This design was run with a modified .lib file in place of the original IHP SG13G2 PDK's. Gate delays, capacitances and power were changed (see the excerpt below), so these are not the results of the original IHP SG13G2. The PDK's .lef, .gds and wire RC files are unchanged.

File: src/rtl/alu01.sv
// Registered ALU: one-cycle latency, result and carry/borrow/shift-out in a
// single WIDTH+1 bit output register, cleared asynchronously by rst_n.
module alu01 #(
    parameter int WIDTH = 8
) (
    input  logic             clk,
    input  logic             rst_n,
    input  logic [WIDTH-1:0] a,
    input  logic [WIDTH-1:0] b,
    input  logic [3:0]       op,
    output logic [WIDTH:0]   alu_out
);

    typedef enum logic [3:0] {
        OP_ADD  = 4'b0000,
        OP_SUB  = 4'b0001,
        OP_AND  = 4'b0010,
        OP_OR   = 4'b0011,
        OP_XOR  = 4'b0100,
        OP_NOT  = 4'b0101,
        OP_NAND = 4'b0110,
        OP_NOR  = 4'b0111,
        OP_XNOR = 4'b1000,
        OP_SHL  = 4'b1001,
        OP_SHR  = 4'b1010
    } op_t;

    logic [WIDTH:0] result;

    // Unused codes and X/Z on op never match an item, so they fall to zero.
    always_comb begin
        result = '0;
        case (op)
            OP_ADD:  result = {1'b0, a} + {1'b0, b};
            OP_SUB:  result = {1'b0, a} - {1'b0, b};
            OP_AND:  result = {1'b0, a & b};
            OP_OR:   result = {1'b0, a | b};
            OP_XOR:  result = {1'b0, a ^ b};
            OP_NOT:  result = {1'b0, ~a};
            OP_NAND: result = {1'b0, ~(a & b)};
            OP_NOR:  result = {1'b0, ~(a | b)};
            OP_XNOR: result = {1'b0, ~(a ^ b)};
            OP_SHL:  result = {a, 1'b0};
            OP_SHR:  result = {a[0], 1'b0, a[WIDTH-1:1]};
            default: result = '0;
        endcase
    end

    always_ff @(posedge clk or negedge rst_n) begin
        if (!rst_n) begin
            alu_out <= '0;
        end else begin
            alu_out <= result;
        end
    end

endmodule

File: config.mk
export PLATFORM = ihp-sg13g2
export DESIGN_NAME = alu01
export DESIGN_NICKNAME = d
export VERILOG_FILES = /design/src/rtl/alu01.sv
export SDC_FILE = /design/constraint.sdc
export NUM_CORES = 1
export LEC_CHECK = 0
export BUFFER_PORTS_ARGS = -buffer_cell sg13g2_buf_2
export CORE_UTILIZATION = 30
export CTS_BUF_LIST = sg13g2_buf_4
export DETAILED_ROUTE_END_ITERATION = 7
export LIB_FILES = /design/modified/sg13g2_stdcell_typ_1p20V_25C.lib
export PLACE_DENSITY = 0.53
export SYNTH_ARGS = -nofsm -noshare
export SYNTH_HDL_FRONTEND = slang
export SYNTH_SLANG_ARGS = --single-unit
File: constraint.sdc
create_clock -name clk -period 1.7 [get_ports clk]
set_input_delay 0.17 -clock clk [delete_from_list [all_inputs] [get_ports clk]]
set_output_delay 0.17 -clock clk [all_outputs]
set_load 0.005 [all_outputs]
File: ihp-sg13g2_excerpts/config.mk
# Some lines of ihp-sg13g2/config.mk
# The design's config.mk overrides what is set with ?=.
export DONT_USE_CELLS += \
sg13g2_lgcp_1 \
sg13g2_sighold \
sg13g2_slgcp_1 \
sg13g2_dfrbp_2
export IO_PLACER_V ?= Metal2
export IO_PLACER_H ?= Metal3
export MIN_ROUTING_LAYER    ?= Metal2
export MAX_ROUTING_LAYER    ?= Metal5
File: ihp-sg13g2_excerpts/tech.lef
# Some lines of ihp-sg13g2/lef/sg13g2_tech.lef
LAYER Metal2
  TYPE ROUTING ;
  DIRECTION VERTICAL ;
  PITCH 0.48 ;
  WIDTH 0.20 ;
END Metal2
LAYER Metal3
  TYPE ROUTING ;
  DIRECTION HORIZONTAL ;
  PITCH 0.42 ;
  WIDTH 0.20 ;
END Metal3
LAYER Metal4
  TYPE ROUTING ;
  DIRECTION VERTICAL ;
  PITCH 0.48 ;
  WIDTH 0.20 ;
END Metal4
LAYER Metal5
  TYPE ROUTING ;
  DIRECTION HORIZONTAL ;
  PITCH 0.42 ;
  WIDTH 0.20 ;
END Metal5
# Some lines of ihp-sg13g2/lef/sg13g2_stdcell.lef
SITE CoreSite
  CLASS CORE ;
  SIZE 0.48 BY 3.78 ;
END CoreSite
File: ihp-sg13g2_excerpts/setRC.tcl
# Some lines of ihp-sg13g2/setRC.tcl
# kohm/um and pF/um, for estimates until the routed wires are extracted.
set_layer_rc -layer Metal2 -resistance 2.53519E-03 -capacitance 1.69121E-04
set_layer_rc -layer Metal3 -resistance 1.54329E-03 -capacitance 1.82832E-04
set_layer_rc -layer Metal4 -resistance 6.31424E-04 -capacitance 1.66454E-04
set_layer_rc -layer Metal5 -resistance 6.84051E-04 -capacitance 8.57431E-05
set_wire_rc -signal -resistance 2.07259E-03 -capacitance 1.73072E-04
set_wire_rc -clock -resistance 2.48603E-03 -capacitance 1.44812E-04
File: ihp-sg13g2_excerpts/modified/cells.lib
/* modified .lib (not the original values) */
/* Excerpt of the modified library that the flow read. Cells: for some kinds of gate, the type with
   the most instances after synthesis (run 1). Some cells of the worst setup path after synthesis
   (run 1) are included. Some of that path's arcs have their delay table, with only the index points
   near the path's slews and loads. Where several tables fit an arc's edges, the slowest sets its
   delay; tables that set no delay on this path are left out. The other tables are samples, cut to
   their first index points. Other cells, attributes and tables are omitted. */
/* /design/modified/sg13g2_stdcell_typ_1p20V_25C.lib (modified) */
library (sg13g2_stdcell_typ_1p20V_25C) {
  delay_model : table_lookup;
  capacitive_load_unit (1,pf);
  leakage_power_unit : "1pW";
  time_unit : "1ns";
  voltage_unit : "1V";
  nom_voltage : 1.2;
  power_lut_template (POWER_7x7ds1) {
    variable_1 : input_transition_time;
    variable_2 : total_output_net_capacitance;
  }
  lu_table_template (TIMING_DELAY_7x7ds1) {
    variable_1 : input_net_transition;
    variable_2 : total_output_net_capacitance;
  }
  power_lut_template (passive_POWER_7x1ds1) {
    variable_1 : input_transition_time;
  }
  cell (sg13g2_a21oi_1) {
    area : 9.072;
    cell_leakage_power : 59.528;
    pin (Y) {
      direction : "output";
      function : "!((A1*A2)+B1)";
      max_capacitance : 0.3;
      timing () {
        related_pin : "A2";
        timing_sense : negative_unate;
        timing_type : combinational;
        cell_fall (TIMING_DELAY_7x7ds1) {
          index_1 ("0.0966, 0.174");
          index_2 ("0.001, 0.0234, 0.039");
          values ( \
            "0.0826787, 0.200165, 0.273741", \
            "0.10426, 0.237032, 0.313571" \
          );
        }
      }
    }
    pin (A1) {
      direction : "input";
      capacitance : 0.00385782;
      rise_capacitance : 0.00382198;
      fall_capacitance : 0.00389366;
    }
    pin (A2) {
      direction : "input";
      capacitance : 0.00390335;
      rise_capacitance : 0.00396265;
      fall_capacitance : 0.00384404;
    }
    pin (B1) {
      direction : "input";
      capacitance : 0.00368421;
      rise_capacitance : 0.00377446;
      fall_capacitance : 0.00359397;
    }
  }
  cell (sg13g2_and2_1) {
    area : 9.072;
    cell_leakage_power : 108.712;
    pin (X) {
      direction : "output";
      function : "(A*B)";
      max_capacitance : 0.3;
      timing () {
        related_pin : "A";
        timing_sense : positive_unate;
        timing_type : combinational;
        cell_rise (TIMING_DELAY_7x7ds1) {
          index_1 ("0.0966, 0.174, 0.3294");
          index_2 ("0.001, 0.0234");
          values ( \
            "0.106366, 0.181705", \
            "0.12918, 0.205411", \
            "0.161423, 0.240804" \
          );
        }
      }
    }
    pin (A) {
      direction : "input";
      capacitance : 0.00236458;
      rise_capacitance : 0.00236626;
      fall_capacitance : 0.00236289;
    }
    pin (B) {
      direction : "input";
      capacitance : 0.00235859;
      rise_capacitance : 0.00240823;
      fall_capacitance : 0.00230895;
    }
  }
  cell (sg13g2_buf_1) {
    area : 7.2576;
    cell_leakage_power : 107.007;
    pin (X) {
      direction : "output";
      function : "A";
      max_capacitance : 0.3;
      timing () {
        related_pin : "A";
        timing_sense : positive_unate;
        timing_type : combinational;
        cell_rise (TIMING_DELAY_7x7ds1) {
          index_1 ("0.0186, 0.0966");
          index_2 ("0.001, 0.0234, 0.039, 0.0648");
          values ( \
            "0.0611321, 0.141837, 0.195436, 0.283907", \
            "0.102058, 0.18355, 0.237236, 0.325569" \
          );
        }
      }
    }
    pin (A) {
      direction : "input";
      capacitance : 0.00282924;
      rise_capacitance : 0.00286591;
      fall_capacitance : 0.00279256;
    }
  }
  cell (sg13g2_dfrbpq_1) {
    area : 48.9888;
    cell_leakage_power : 316.52;
    pin (Q) {
      direction : "output";
      function : "IQ";
      max_capacitance : 0.3;
      timing () {
        related_pin : "CLK";
        timing_sense : non_unate;
        timing_type : rising_edge;
        cell_rise (TIMING_DELAY_7x7ds1) {
          index_1 ("0.0186, 0.0966");
          index_2 ("0.001, 0.0234, 0.039");
          values ( \
            "0.123486, 0.175029, 0.209249", \
            "0.153168, 0.205165, 0.239476" \
          );
        }
      }
    }
    pin (CLK) {
      direction : "input";
      capacitance : 0.0034344;
      rise_capacitance : 0.00368199;
      fall_capacitance : 0.00314555;
      internal_power () {
        rise_power (passive_POWER_7x1ds1) {
          index_1 ("0.0186, 0.0966, 0.174");
          values ( \
            "0.00629668, 0.00607648, 0.00609153" \
          );
        }
      }
    }
    pin (D) {
      direction : "input";
      capacitance : 0.00176033;
      rise_capacitance : 0.00174782;
      fall_capacitance : 0.00177285;
    }
    pin (RESET_B) {
      direction : "input";
      capacitance : 0.00630746;
      rise_capacitance : 0.00631977;
      fall_capacitance : 0.00629719;
    }
    ff (IQ,IQN) {
      clear : "RESET_B'";
      clocked_on : "CLK";
      next_state : "D";
    }
  }
  cell (sg13g2_inv_1) {
    area : 5.4432;
    cell_leakage_power : 53.5527;
    pin (Y) {
      direction : "output";
      function : "!(A)";
      max_capacitance : 0.3;
      timing () {
        related_pin : "A";
        timing_sense : negative_unate;
        timing_type : combinational;
        cell_rise (TIMING_DELAY_7x7ds1) {
          index_1 ("0.0186, 0.0966, 0.174");
          index_2 ("0.001, 0.0234, 0.039");
          values ( \
            "0.0152179, 0.0628237, 0.0948214", \
            "0.0294767, 0.0942605, 0.127533", \
            "0.0365999, 0.119162, 0.156315" \
          );
        }
      }
    }
    pin (A) {
      direction : "input";
      capacitance : 0.00349829;
      rise_capacitance : 0.00356142;
      fall_capacitance : 0.00343517;
    }
  }
  cell (sg13g2_mux2_1) {
    area : 18.144;
    cell_leakage_power : 283.29;
    pin (X) {
      direction : "output";
      function : "(!S*A0)+(S*A1)";
      max_capacitance : 0.3;
      timing () {
        related_pin : "S";
        timing_sense : negative_unate;
        timing_type : combinational;
        when : "(A0 * !A1)";
        cell_fall (TIMING_DELAY_7x7ds1) {
          index_1 ("0.0966, 0.174");
          index_2 ("0.001, 0.0234");
          values ( \
            "0.153073, 0.211817", \
            "0.172007, 0.230646" \
          );
        }
      }
    }
    pin (A0) {
      direction : "input";
      capacitance : 0.00294738;
      rise_capacitance : 0.00299239;
      fall_capacitance : 0.00290236;
    }
    pin (A1) {
      direction : "input";
      capacitance : 0.00305769;
      rise_capacitance : 0.00310251;
      fall_capacitance : 0.00301286;
    }
    pin (S) {
      direction : "input";
      capacitance : 0.00535333;
      rise_capacitance : 0.00540239;
      fall_capacitance : 0.00530427;
    }
  }
  cell (sg13g2_nand2_1) {
    area : 7.2576;
    cell_leakage_power : 72.3086;
    pin (Y) {
      direction : "output";
      function : "!(A*B)";
      max_capacitance : 0.3;
    }
    pin (A) {
      direction : "input";
      capacitance : 0.0026262;
      rise_capacitance : 0.00266415;
      fall_capacitance : 0.00258824;
    }
    pin (B) {
      direction : "input";
      capacitance : 0.00271009;
      rise_capacitance : 0.00281739;
      fall_capacitance : 0.00260278;
    }
  }
  cell (sg13g2_nand3_1) {
    area : 9.072;
    pin (Y) {
      direction : "output";
      function : "!(A*B*C)";
      max_capacitance : 0.3;
      timing () {
        related_pin : "A";
        timing_sense : negative_unate;
        timing_type : combinational;
        cell_fall (TIMING_DELAY_7x7ds1) {
          index_1 ("0.0966, 0.174");
          index_2 ("0.001, 0.0234");
          values ( \
            "0.0749742, 0.234447", \
            "0.0924839, 0.272515" \
          );
        }
      }
    }
    pin (A) {
      direction : "input";
      capacitance : 0.00262059;
      rise_capacitance : 0.00265332;
      fall_capacitance : 0.00258786;
    }
    pin (B) {
      direction : "input";
      capacitance : 0.00273864;
      rise_capacitance : 0.00283457;
      fall_capacitance : 0.0026427;
    }
    pin (C) {
      direction : "input";
      capacitance : 0.00271104;
      rise_capacitance : 0.00282123;
      fall_capacitance : 0.00260086;
    }
  }
  cell (sg13g2_nor2_1) {
    area : 7.2576;
    cell_leakage_power : 57.2172;
    pin (Y) {
      direction : "output";
      function : "!(A+B)";
      max_capacitance : 0.3;
      internal_power () {
        related_pin : "B";
        rise_power (POWER_7x7ds1) {
          index_1 ("0.0186, 0.0966");
          index_2 ("0.001, 0.0234, 0.039");
          values ( \
            "0.00122381, 0.00145271, 0.00145408", \
            "0.0011781, 0.00131394, 0.0013334" \
          );
        }
      }
    }
    pin (A) {
      direction : "input";
      capacitance : 0.00377044;
      rise_capacitance : 0.0037351;
      fall_capacitance : 0.00380578;
    }
    pin (B) {
      direction : "input";
      capacitance : 0.00361963;
      rise_capacitance : 0.00371103;
      fall_capacitance : 0.00352822;
    }
  }
  cell (sg13g2_nor4_1) {
    area : 10.8864;
    pin (Y) {
      direction : "output";
      function : "!(A+B+C+D)";
      max_capacitance : 0.3;
      timing () {
        related_pin : "C";
        timing_sense : negative_unate;
        timing_type : combinational;
        cell_rise (TIMING_DELAY_7x7ds1) {
          index_1 ("0.0186, 0.0966");
          index_2 ("0.001, 0.0234, 0.039");
          values ( \
            "0.0976314, 0.364548, 0.54786", \
            "0.121566, 0.390387, 0.574334" \
          );
        }
      }
    }
    pin (A) {
      direction : "input";
      capacitance : 0.00370357;
      rise_capacitance : 0.00366098;
      fall_capacitance : 0.00374615;
    }
    pin (B) {
      direction : "input";
      capacitance : 0.00372372;
      rise_capacitance : 0.0037124;
      fall_capacitance : 0.00373503;
    }
    pin (C) {
      direction : "input";
      capacitance : 0.00368569;
      rise_capacitance : 0.00370285;
      fall_capacitance : 0.00366852;
    }
    pin (D) {
      direction : "input";
      capacitance : 0.00351241;
      rise_capacitance : 0.00362633;
      fall_capacitance : 0.00339851;
    }
  }
  cell (sg13g2_o21ai_1) {
    area : 9.072;
    cell_leakage_power : 69.652;
    pin (Y) {
      direction : "output";
      function : "!((A1+A2)*B1)";
      max_capacitance : 0.3;
      timing () {
        related_pin : "A1";
        timing_sense : negative_unate;
        timing_type : combinational;
        cell_rise (TIMING_DELAY_7x7ds1) {
          index_1 ("0.0186, 0.0966");
          index_2 ("0.001, 0.0234, 0.039");
          values ( \
            "0.051468, 0.172193, 0.254858", \
            "0.0734182, 0.197145, 0.280027" \
          );
        }
      }
      internal_power () {
        related_pin : "B1";
        rise_power (POWER_7x7ds1) {
          index_1 ("0.0186, 0.0966");
          index_2 ("0.001, 0.0234, 0.039");
          values ( \
            "0.00158805, 0.00206962, 0.00206247", \
            "0.00144423, 0.0018483, 0.00188484" \
          );
        }
      }
    }
    pin (A1) {
      direction : "input";
      capacitance : 0.00320297;
      rise_capacitance : 0.00329097;
      fall_capacitance : 0.00311497;
    }
    pin (A2) {
      direction : "input";
      capacitance : 0.00317357;
      rise_capacitance : 0.00335116;
      fall_capacitance : 0.00299598;
    }
    pin (B1) {
      direction : "input";
      capacitance : 0.00304915;
      rise_capacitance : 0.00313464;
      fall_capacitance : 0.00296366;
    }
  }
  cell (sg13g2_or2_1) {
    area : 9.072;
    cell_leakage_power : 68.937;
    pin (X) {
      direction : "output";
      function : "(A+B)";
      max_capacitance : 0.3;
    }
    pin (A) {
      direction : "input";
      capacitance : 0.00269094;
      rise_capacitance : 0.00268064;
      fall_capacitance : 0.00270123;
    }
    pin (B) {
      direction : "input";
      capacitance : 0.00250386;
      rise_capacitance : 0.00256037;
      fall_capacitance : 0.00244734;
    }
  }
  cell (sg13g2_or3_1) {
    area : 12.7008;
    pin (X) {
      direction : "output";
      function : "(A+B+C)";
      max_capacitance : 0.3;
      timing () {
        related_pin : "B";
        timing_sense : positive_unate;
        timing_type : combinational;
        cell_fall (TIMING_DELAY_7x7ds1) {
          index_1 ("0.0186, 0.0966");
          index_2 ("0.001, 0.0234, 0.039");
          values ( \
            "0.14348, 0.227465, 0.269845", \
            "0.175025, 0.25931, 0.302147" \
          );
        }
      }
    }
    pin (A) {
      direction : "input";
      capacitance : 0.00282771;
      rise_capacitance : 0.00283924;
      fall_capacitance : 0.00281619;
    }
    pin (B) {
      direction : "input";
      capacitance : 0.00275512;
      rise_capacitance : 0.00279517;
      fall_capacitance : 0.00271506;
    }
    pin (C) {
      direction : "input";
      capacitance : 0.00261936;
      rise_capacitance : 0.00272434;
      fall_capacitance : 0.00251439;
    }
  }
  cell (sg13g2_xnor2_1) {
    area : 14.5152;
    cell_leakage_power : 118.808;
    pin (Y) {
      direction : "output";
      function : "!(A^B)";
      max_capacitance : 0.3;
      timing () {
        related_pin : "A";
        timing_sense : non_unate;
        timing_type : combinational;
        cell_rise (TIMING_DELAY_7x7ds1) {
          index_1 ("0.0186, 0.0966");
          index_2 ("0.001, 0.0234");
          values ( \
            "0.0576599, 0.1976", \
            "0.0868541, 0.231698" \
          );
        }
      }
    }
    pin (A) {
      direction : "input";
      capacitance : 0.00550935;
      rise_capacitance : 0.00554188;
      fall_capacitance : 0.00547683;
    }
    pin (B) {
      direction : "input";
      capacitance : 0.00498654;
      rise_capacitance : 0.00500742;
      fall_capacitance : 0.00496567;
    }
  }
}
(results with the modified .lib)
Word level (Yosys, flattened, before mapping). Index checks and enable logic that the tools add are counted.

Register bits: 9. Input bits: 22. Word-level logic and storage cells: 22. Output and inout port bits: 9.

Muxes and demuxes: 1. Equality and inequality tests: 10. Add/sub/neg operators: 2. Reduce and logical (&&, ||, !) cells: 1. Bitwise gates (word level): 7.

Operators by type and width (number): 9-bit case mux with 11 select lines (1); 8-bit inverter (4); 4-bit by 3-bit equality test with 1-bit output (second input constant) (4); 4-bit equality test (second input constant) (3); 8-bit by 8-bit adder with 9-bit output (1); 8-bit by 8-bit subtractor with 9-bit output (1); 8-bit AND (1); 4-bit by 2-bit equality test with 1-bit output (second input constant) (2); 8-bit OR (1); 8-bit XOR (1); 4-bit by 1-bit equality test with 1-bit output (second input constant) (1); 4-bit logical NOT (1).

Depth between registers and ports, before layout. Gate-level depths: netlist (run 1).

Depth in word-level cells: 3. Gate-level depth with buffers: 10. Depth with buffers taken out: 8.

Worst setup path after synthesis (run 1). Ideal clock, no wire load.

Path kind: in2reg. Start point: input port op[0]. End point: register alu_out[6]. Path buffers: 1. Stages: 9. Path slack: 172 ps. Arrival: 1431 ps. Library setup time: 97 ps. Data required time: 1603 ps. Cell sequence: nor2b_2 > and2_1 > buf_1 > nand3_1 > nand4_1 > a21oi_1 > nor4_1 > mux2_1 > or3_1.

Cells in the longest elaborated chain, start to end: 2. Elaborated cells between the ends (all ways): 12. Those cells by class: eq/ne: 10; mux: 1; reduce/logical: 1.

RTL lines: start, declared (RTL line 10) `input logic [3:0] op,`; 4-bit equality test, or another cell as far along (RTL line 33) `case (op)`; 9-bit case mux with 11 select lines (*) (RTL line 33); named net result[6] (RTL line 28) `logic [WIDTH:0] result;`; end signal, assigned (RTL line 53) `alu_out <= result;`; end, declared (RTL line 11) `output logic [WIDTH:0] alu_out`.

Mark *: on every way through the listed nets, which the timed path passes. The rest lies on a longest branch.

Final worst setup path (run 1).
Start point: input port op[0]. End point: register alu_out[7].

Same word-level chain as after synthesis.

Use of the excerpt's cells after synthesis (run 1).
Cells by type: o21ai_1 (number 36, total area 326.6 um2); nor2_1 (number 32, total area 232.2 um2); a21oi_1 (number 25, total area 226.8 um2); nand2_1 (number 22, total area 159.7 um2); buf_1 (number 17, total area 123.4 um2); xnor2_1 (number 16, total area 232.2 um2); inv_1 (number 13, total area 70.8 um2); and2_1 (number 12, total area 108.9 um2); nand3_1 (number 10, total area 90.7 um2); dfrbpq_1 (number 9, total area 440.9 um2); or2_1 (number 9, total area 81.6 um2); mux2_1 (number 3, total area 54.4 um2); or3_1 (number 2, total area 25.4 um2); nor4_1 (number 2, total area 21.8 um2); other types (19) (number 91, total area 1060.6 um2); total (number 299, total area 3256.0 um2).

Slew, load and delay along the worst setup path after synthesis (run 1). Ideal clock, no wire load.

Path kind: in2reg. Input arrival: 0.1700 ns.

Arc by arc: nor2b_2 (pins B_N -> Y, transitions rise -> rise, slew at the input 0.0000 ns, fanout 3, load capacitance 0.0206 pF, cell delay 0.1275 ns); and2_1 (pins A -> X, transitions rise -> rise, slew at the input 0.1020 ns, fanout 1, load capacitance 0.0029 pF, cell delay 0.1142 ns); buf_1 (pins A -> X, transitions rise -> rise, slew at the input 0.0309 ns, fanout 7, load capacitance 0.0261 pF, cell delay 0.1577 ns); nand3_1 (pins A -> Y, transitions rise -> fall, slew at the input 0.1409 ns, fanout 2, load capacitance 0.0049 pF, cell delay 0.1148 ns); nand4_1 (pins D -> Y, transitions fall -> rise, slew at the input 0.0913 ns, fanout 4, load capacitance 0.0172 pF, cell delay 0.1295 ns); a21oi_1 (pins A2 -> Y, transitions rise -> fall, slew at the input 0.1109 ns, fanout 2, load capacitance 0.0072 pF, cell delay 0.1199 ns); nor4_1 (pins C -> Y, transitions fall -> rise, slew at the input 0.0928 ns, fanout 1, load capacitance 0.0054 pF, cell delay 0.1732 ns); mux2_1 (pins S -> X, transitions rise -> fall, slew at the input 0.1566 ns, fanout 1, load capacitance 0.0027 pF, cell delay 0.1722 ns); or3_1 (pins B -> X, transitions fall -> fall, slew at the input 0.0311 ns, fanout 1, load capacitance 0.0018 pF, cell delay 0.1514 ns).

Arrival: 1.4305 ns. Data required time: 1.6029 ns. Path slack: 0.1724 ns.

(results with the modified .lib)
==> results.py, run 1 <==
metrics = {
    "run_status": {
        "status": "finished clean",
    },
    "clock_network": {
        "postCtsSetupRepairBufs": 0,
        "tritoncts": "built",
        "cts.htree.levels": 1,
        "cts_hold_buf": 0,
        "clockBufferDepth": 2,
        "cts_num_sinks": 9,
        "cts_buffers": 3,
        "clk_pin_slew_ps": 50,
        "cts_root_buffer": "buf_4",
    },
    "detailed_routing": {
        "vias_per_cell": 6.25,
        "num_vias": 2357,
        "firstDrtPassIters": 4,
        "drc_errors": 0,
        "routed_wl_um": 8810,
        "drt.antenna.violating_nets": 0,
        "wl_per_cell_um": 23.4,
        "drtIter0Drc": 92,
    },
    "place": {
        "placed_cells": 373,
        "dp_hpwl_um": 7450,
        "place_area_sq_um": 3860,
        "pre_cts_ws_ps": -98.3,
        "portBuffers": 30,
        "globalplace.congestion": 0.522,
    },
    "pwr": {
        "peakVddDrop_v": 0.00415,
        "cellPowerDensity_nw_per_um2": 161,
        "leakage_nw": 447,
    },
    "cells_and_area": {
        "final_cells": 377,
        "nets": 400,
        "insertedDiodeCount": 0,
        "largest_register_ffs": 9,
        "reg_top3": "alu_out (9)",
        "syn2layout_area_growth_pct": 20.6,
        "final_core_util": 0.371,
        "regMostFlops": "alu_out",
        "final_layout_size_suffix_gt1_frac": 0.125,
        "post-route-cell-area_sq_um": 3930,
    },
    "timing": {
        "fin_setup_tns_ps": 0,
        "hold_violations": 0,
        "setup_ws_ps": 158,
        "drv_fanout": 0,
        "finalCriticalPeriod_ps": 1540,
        "rsz0062_at_grt": "false",
        "maxSlewHeadroom": 0.875,
        "timing.fmax_mhz": 649,
        "finalMaxSlewViolations": 0,
        "setup_viol": 0,
        "finalCritPeriodShare": 0.907,
        "tightest_slew_ps": 314,
    },
    "yosys": {
        "synthCells": 299,
        "avgSynthCellArea_sq_um": 10.9,
        "synth-seq-area-share": 0.135,
        "synth_top_flop_cell": "dfrbpq_1",
        "ys_seq_elements": 9,
        "synthDistinctLibCells": 33,
        "synth_nets": 321,
        "syn_area_sq_um": 3260,
        "yosysWarnings": 1,
    },
    "die": {
        "core_area_sq_um": 10600,
        "die_h_um": 139,
        "initial_core_util": 0.308,
        "die_area_sq_um": 19400,
        "std_cell_rows": 27,
        "die_x_um": 139,
        "io-pin-count": 31,
        "n_tap_cell": 0,
    },
    "global_routing": {
        "grt_pass1_wl_um": 14200,
        "antenna_found_initial": 0,
        "gr-total-overflow": 0,
        "use_metal3": 0.101,
        "grt_max_degree": 9,
        "grt_pass1_vias": 2357,
        "grt_usage": 0.0615,
        "top_usage_layer": "Metal2",
        "grtUsagemetal4": 0,
        "grtUsagemetal2": 0.151,
    },
    "setup_path": {
        "path_cells": "buf_2, nor2b_2, buf_8, a21oi_1, xor2_1, a21oi_1, a22oi_1, or2_1, a221oi_1, or2_1",
        "slowest_delay_ps": 210,
        "crit_path_start_kind": "input pin",
        "critical_path_class": "in2reg",
        "required_ps": 1830,
        "cp_max_fo": 8,
        "end_kind": "flop",
        "critPathSlowestCell": "nor2b_2",
        "worst_ep_arrival_time_ps": 1670,
    },
    "run": {
        "maxCapViolCount": 0,
    },
    "hold_path": {
        "hold_path.class": "in2async",
    },
}
path summary, 6_finish.rpt:
check	from	end	slack, ps	depth (start not counted)
setup / recovery	op[0]	alu_out[7]	160	10
hold / removal	rst_n	alu_out[1]	110	1
max in group asynchronous	rst_n	alu_out[4]	1220	2
min in group clk	op[2]	alu_out[0]	320	3
through the flow:
stage	hold slack, ps	total power [mW]
final	112	0.634
after global routing	104	0.684
after CTS	108	0.635
after detailed placement	332	0.512
after global placement	333	0.510
after floorplan	247	0.377
per-layer routing:
metal / vias to the layer above / wire length [um]
Metal5: - / 3
Metal4: 2 / 278
Metal2: 1066 / 4380
Metal3: 52 / 4150
Metal1: 1237 / -
placed cells by master, fill, tap and decap left out, drive strengths merged:
cell      n
mux2      3
nor2     33
nor4      3
nand3    10
dfrbpq    9
and3      3
xnor2    16
or4       1
a21o      6
nand3b    2
nand4     7
nand2    22
a21oi    26
and2     12
buf     101
a22oi    23
nor3      8
o21ai    36
nor2b     7
and4      2
a221oi   12
or3       2
nand2b    7
or2       9
inv      14
xor2      3
final cells by class:
class,count,area (sq um)
Inverter,13,70.8
Sequential cell,9,441
Timing Repair Buffer,98,827
Fill cell,753,6660
Multi-Input combinational cell,253,2540
Clock inverter,1,5.44
Clock buffer,3,43.5
cells by family (layout without fill, tap and decap cells):
group,Yosys count,in the layout,synth area share
and+or+nand+nor,128,128,0.350
muxes,3,3,0.0167
xor gates and xnor gates,19,19,0.0847
DFF,9,9,0.135
AOI/OAI and AO/OA,103,103,0.328
buffers and inverters,37,115,0.0853
cell usage after synthesis, types with 5 or more instances:
master | instances | area (sq um)
a21o_1 | 6 | 76.2
a21oi_1 | 25 | 227
a221oi_1 | 12 | 174
a22oi_1 | 23 | 250
and2_1 | 12 | 109
buf_1 | 17 | 123
buf_2 | 5 | 45.4
dfrbpq_1 | 9 | 441
inv_1 | 13 | 70.8
nand2_1 | 22 | 160
nand2b_1 | 7 | 63.5
nand3_1 | 10 | 90.7
nand4_1 | 7 | 76.2
nor2_1 | 32 | 232
nor2b_1 | 6 | 54.4
nor3_1 | 8 | 72.6
o21ai_1 | 36 | 327
or2_1 | 9 | 81.6
xnor2_1 | 16 | 232
worst max-delay path: cells and delay by family:
kind            cells  cell delay, ps
compound gates      4             600
simple gates        3             490
buf+inv             2             230
xor+xnor            1             160
power breakdown:
group | total (mW) | switching, mW | internal, mW
Combinational | 0.329 | 0.208 | 0.121
Clock | 0.120 | 0.0530 | 0.0667
Sequential | 0.185 | 0.00404 | 0.181
repair_timing:
| action | CTS | global route |
|---|---|---|
| setup endpoints to repair | 0 | 1 |
| gates resized for setup | 0 | 1 |
| hold endpoints to repair | 0 | 0 |
(Power assumes the default switching activity.)
==> inputs of run 2 (changes only) <==
- REMOVE_ABC_BUFFERS: not set -> 1
(results with the modified .lib)
==> run 2 against run 1 <==
Via count rose by 3.3%. Highest routed layer is now Metal4. Global-route usage rose by 0.088 points. Design area rose by 0.46%. Wire length fell by 0.16%. Clock power barely moved. Sequential share of layout area fell by 0.052 points. Flip-flop and latch count did not move. Non-clock buffer count rose by 4. Core utilization rose by 0.17 points. Critical path depth fell by 1. Critical endpoint unchanged.
==> results.py, run 2 (synthesis results as in run 1) <==
metrics = {
    "cells_and_area": {
        "fillers": 774,
        "largest_register_ffs": 9,
        "reg_top3": "alu_out (9)",
        "regMostFlops": "alu_out",
        "post-route-cell-area_sq_um": 3940,
        "final_core_util": 0.373,
        "nets": 404,
        "mostFrequentLayoutCells": "buf_1, o21ai_1, buf_2",
        "final_layout_size_suffix_gt1_frac": 0.118,
        "syn2layout_area_growth_pct": 21.1,
        "final_common_cell": "buf_1",
        "insertedDiodeCount": 0,
    },
    "setup_path": {
        "critPathSlowestCell": "nor4_2",
        "required_ps": 1830,
        "cp_common_cell": "a22oi_1",
        "path_cells": "buf_2, nor4_2, a22oi_1, xnor2_1, a21o_1, a22oi_1, o21ai_1, a221oi_1, or2_1",
        "slowest_delay_ps": 280,
        "worst_ep_arrival_time_ps": 1720,
        "end_kind": "flop",
        "critical_path_class": "in2reg",
        "crit_path_start_kind": "input pin",
        "cp_max_fo": 6,
    },
    "timing": {
        "setup_ws_ps": 110,
        "finalCriticalPeriod_ps": 1590,
        "drv_fanout": 0,
        "finalCritPeriodShare": 0.936,
        "timing.fmax_mhz": 629,
        "hold_violations": 0,
        "setup_viol": 0,
        "finalMaxSlewViolations": 0,
        "tightest_slew_ps": 373,
        "maxSlewHeadroom": 0.851,
        "rsz0062_at_grt": "false",
    },
    "detailed_routing": {
        "drtIter0Drc": 140,
        "vias_per_cell": 6.39,
        "wl_per_cell_um": 23.1,
        "top_layer_used": "Metal4",
        "route.metal3.wl_um": 3850,
        "drt.antenna.violating_nets": 0,
        "wl_metal4_um": 420,
        "wl_metal2_um": 4530,
        "num_vias": 2434,
        "firstDrtPassIters": 4,
        "routed_wl_um": 8800,
        "drc_errors": 0,
    },
    "pwr": {
        "power_frac_clock": 0.192,
        "combPwrFrac": 0.517,
        "leakage_nw": 442,
        "swShare": 0.419,
        "switchingPower_mw": 0.266,
        "p_total_mw": 0.635,
        "cellPowerDensity_nw_per_um2": 161,
        "power_frac_seq": 0.291,
        "p_int_mw": 0.369,
        "peakVddDrop_v": 0.00143,
    },
    "clock_network": {
        "cts_hold_buf": 0,
        "cts_root_buffer": "buf_4",
        "tritoncts": "built",
        "clockBufferDepth": 2,
        "cts_num_sinks": 9,
        "cts.htree.levels": 1,
        "clk_pin_slew_ps": 50,
        "cts_buffers": 3,
    },
    "global_routing": {
        "grt_usage": 0.0624,
        "grt_pass1_vias": 2345,
        "gr-total-overflow": 0,
        "grt_max_degree": 9,
        "grt_pass1_wl_um": 14400,
        "antenna_found_initial": 0,
    },
    "run": {
        "maxCapViolCount": 0,
    },
    "die": {
        "n_tap_cell": 0,
        "die_x_um": 139,
        "std_cell_rows": 27,
        "core_area_sq_um": 10600,
        "die_area_sq_um": 19400,
        "io-pin-count": 31,
        "die_h_um": 139,
        "initial_core_util": 0.308,
    },
    "place": {
        "dp_hpwl_um": 7380,
        "globalplace.congestion": 0.474,
        "pre_cts_ws_ps": -99.0,
        "portBuffers": 30,
        "place_area_sq_um": 3880,
    },
    "run_status": {
        "status": "finished clean",
    },
    "hold_path": {
        "hold_path.class": "in2async",
    },
}
## run 2: cell count changes in the layout (fill, tap and decap cells not counted)
cell	previous run	this run
buf_8	3	2
buf_4	3	4
buf_1	58	65
buf_2	37	34
nor2_1	32	31
nor2_2	1	2
## run 2: final timing paths
path	startpoint	endpoint	slack, ps	cells after the start
worst max-delay path	b[0]	alu_out[7]	110	9
worst min-delay path	rst_n	alu_out[0]	150	1
max in group asynchronous	rst_n	alu_out[4]	1240	2
min in group clk	op[2]	alu_out[0]	320	3
## run 2: power by group through the flow
stage	registers (mW)	clock network (mW)	logic, mW
6_report	0.185	0.122	0.328
3_5_place_dp	0.187	0	0.325
2_1_floorplan	0.188	0	0.149
5_1_grt	0.186	0.136	0.368
4_1_cts	0.185	0.126	0.326
3_3_place_gp	0.188	0	0.324
## run 2: what timing repair did
| item | in CTS | in global routing |
|---|---|---|
| resized for setup | 0 | 1 |
| setup buffers | 0 | 1 |
| endpoints found under the setup margin | 0 | 2 |
## run 2: layout make-up
| cell class | instances | area [sq um] | share of cell area |
|---|---|---|---|
| multi-input combinational | 253 | 2540 | 0.644 |
| timing repair buffer | 102 | 842 | 0.213 |
| sequential | 9 | 441 | 0.112 |
| inverter | 13 | 70.8 | 0.0179 |
| clock buffer | 3 | 43.5 | 0.0110 |
| clock inverter | 1 | 5.44 | 0.00138 |
## run 2: worst max-delay path: cells and delay by family
family          cells  cell delay (ps)
xor+xnor            1              250
compound gates      5              800
simple gates        2              390
buf+inv             1              110
## run 2: routing by layer
layer	GRT usage	up-vias
Metal5	0	-
Metal2	0.167	1121
Metal4	0	0
Metal1	-	1245
Metal3	0.0918	68
## run 2: through the flow
stage / cells / hold slack (ps) / setup TNS (ps)
after floorplan: 275 / 234 / 0
after global placement: 376 / 371 / -110
after detailed placement: 376 / 372 / -200
after CTS: 380 / 144 / 0
after global routing: 381 / 143 / 0
final: 381 / 148 / 0
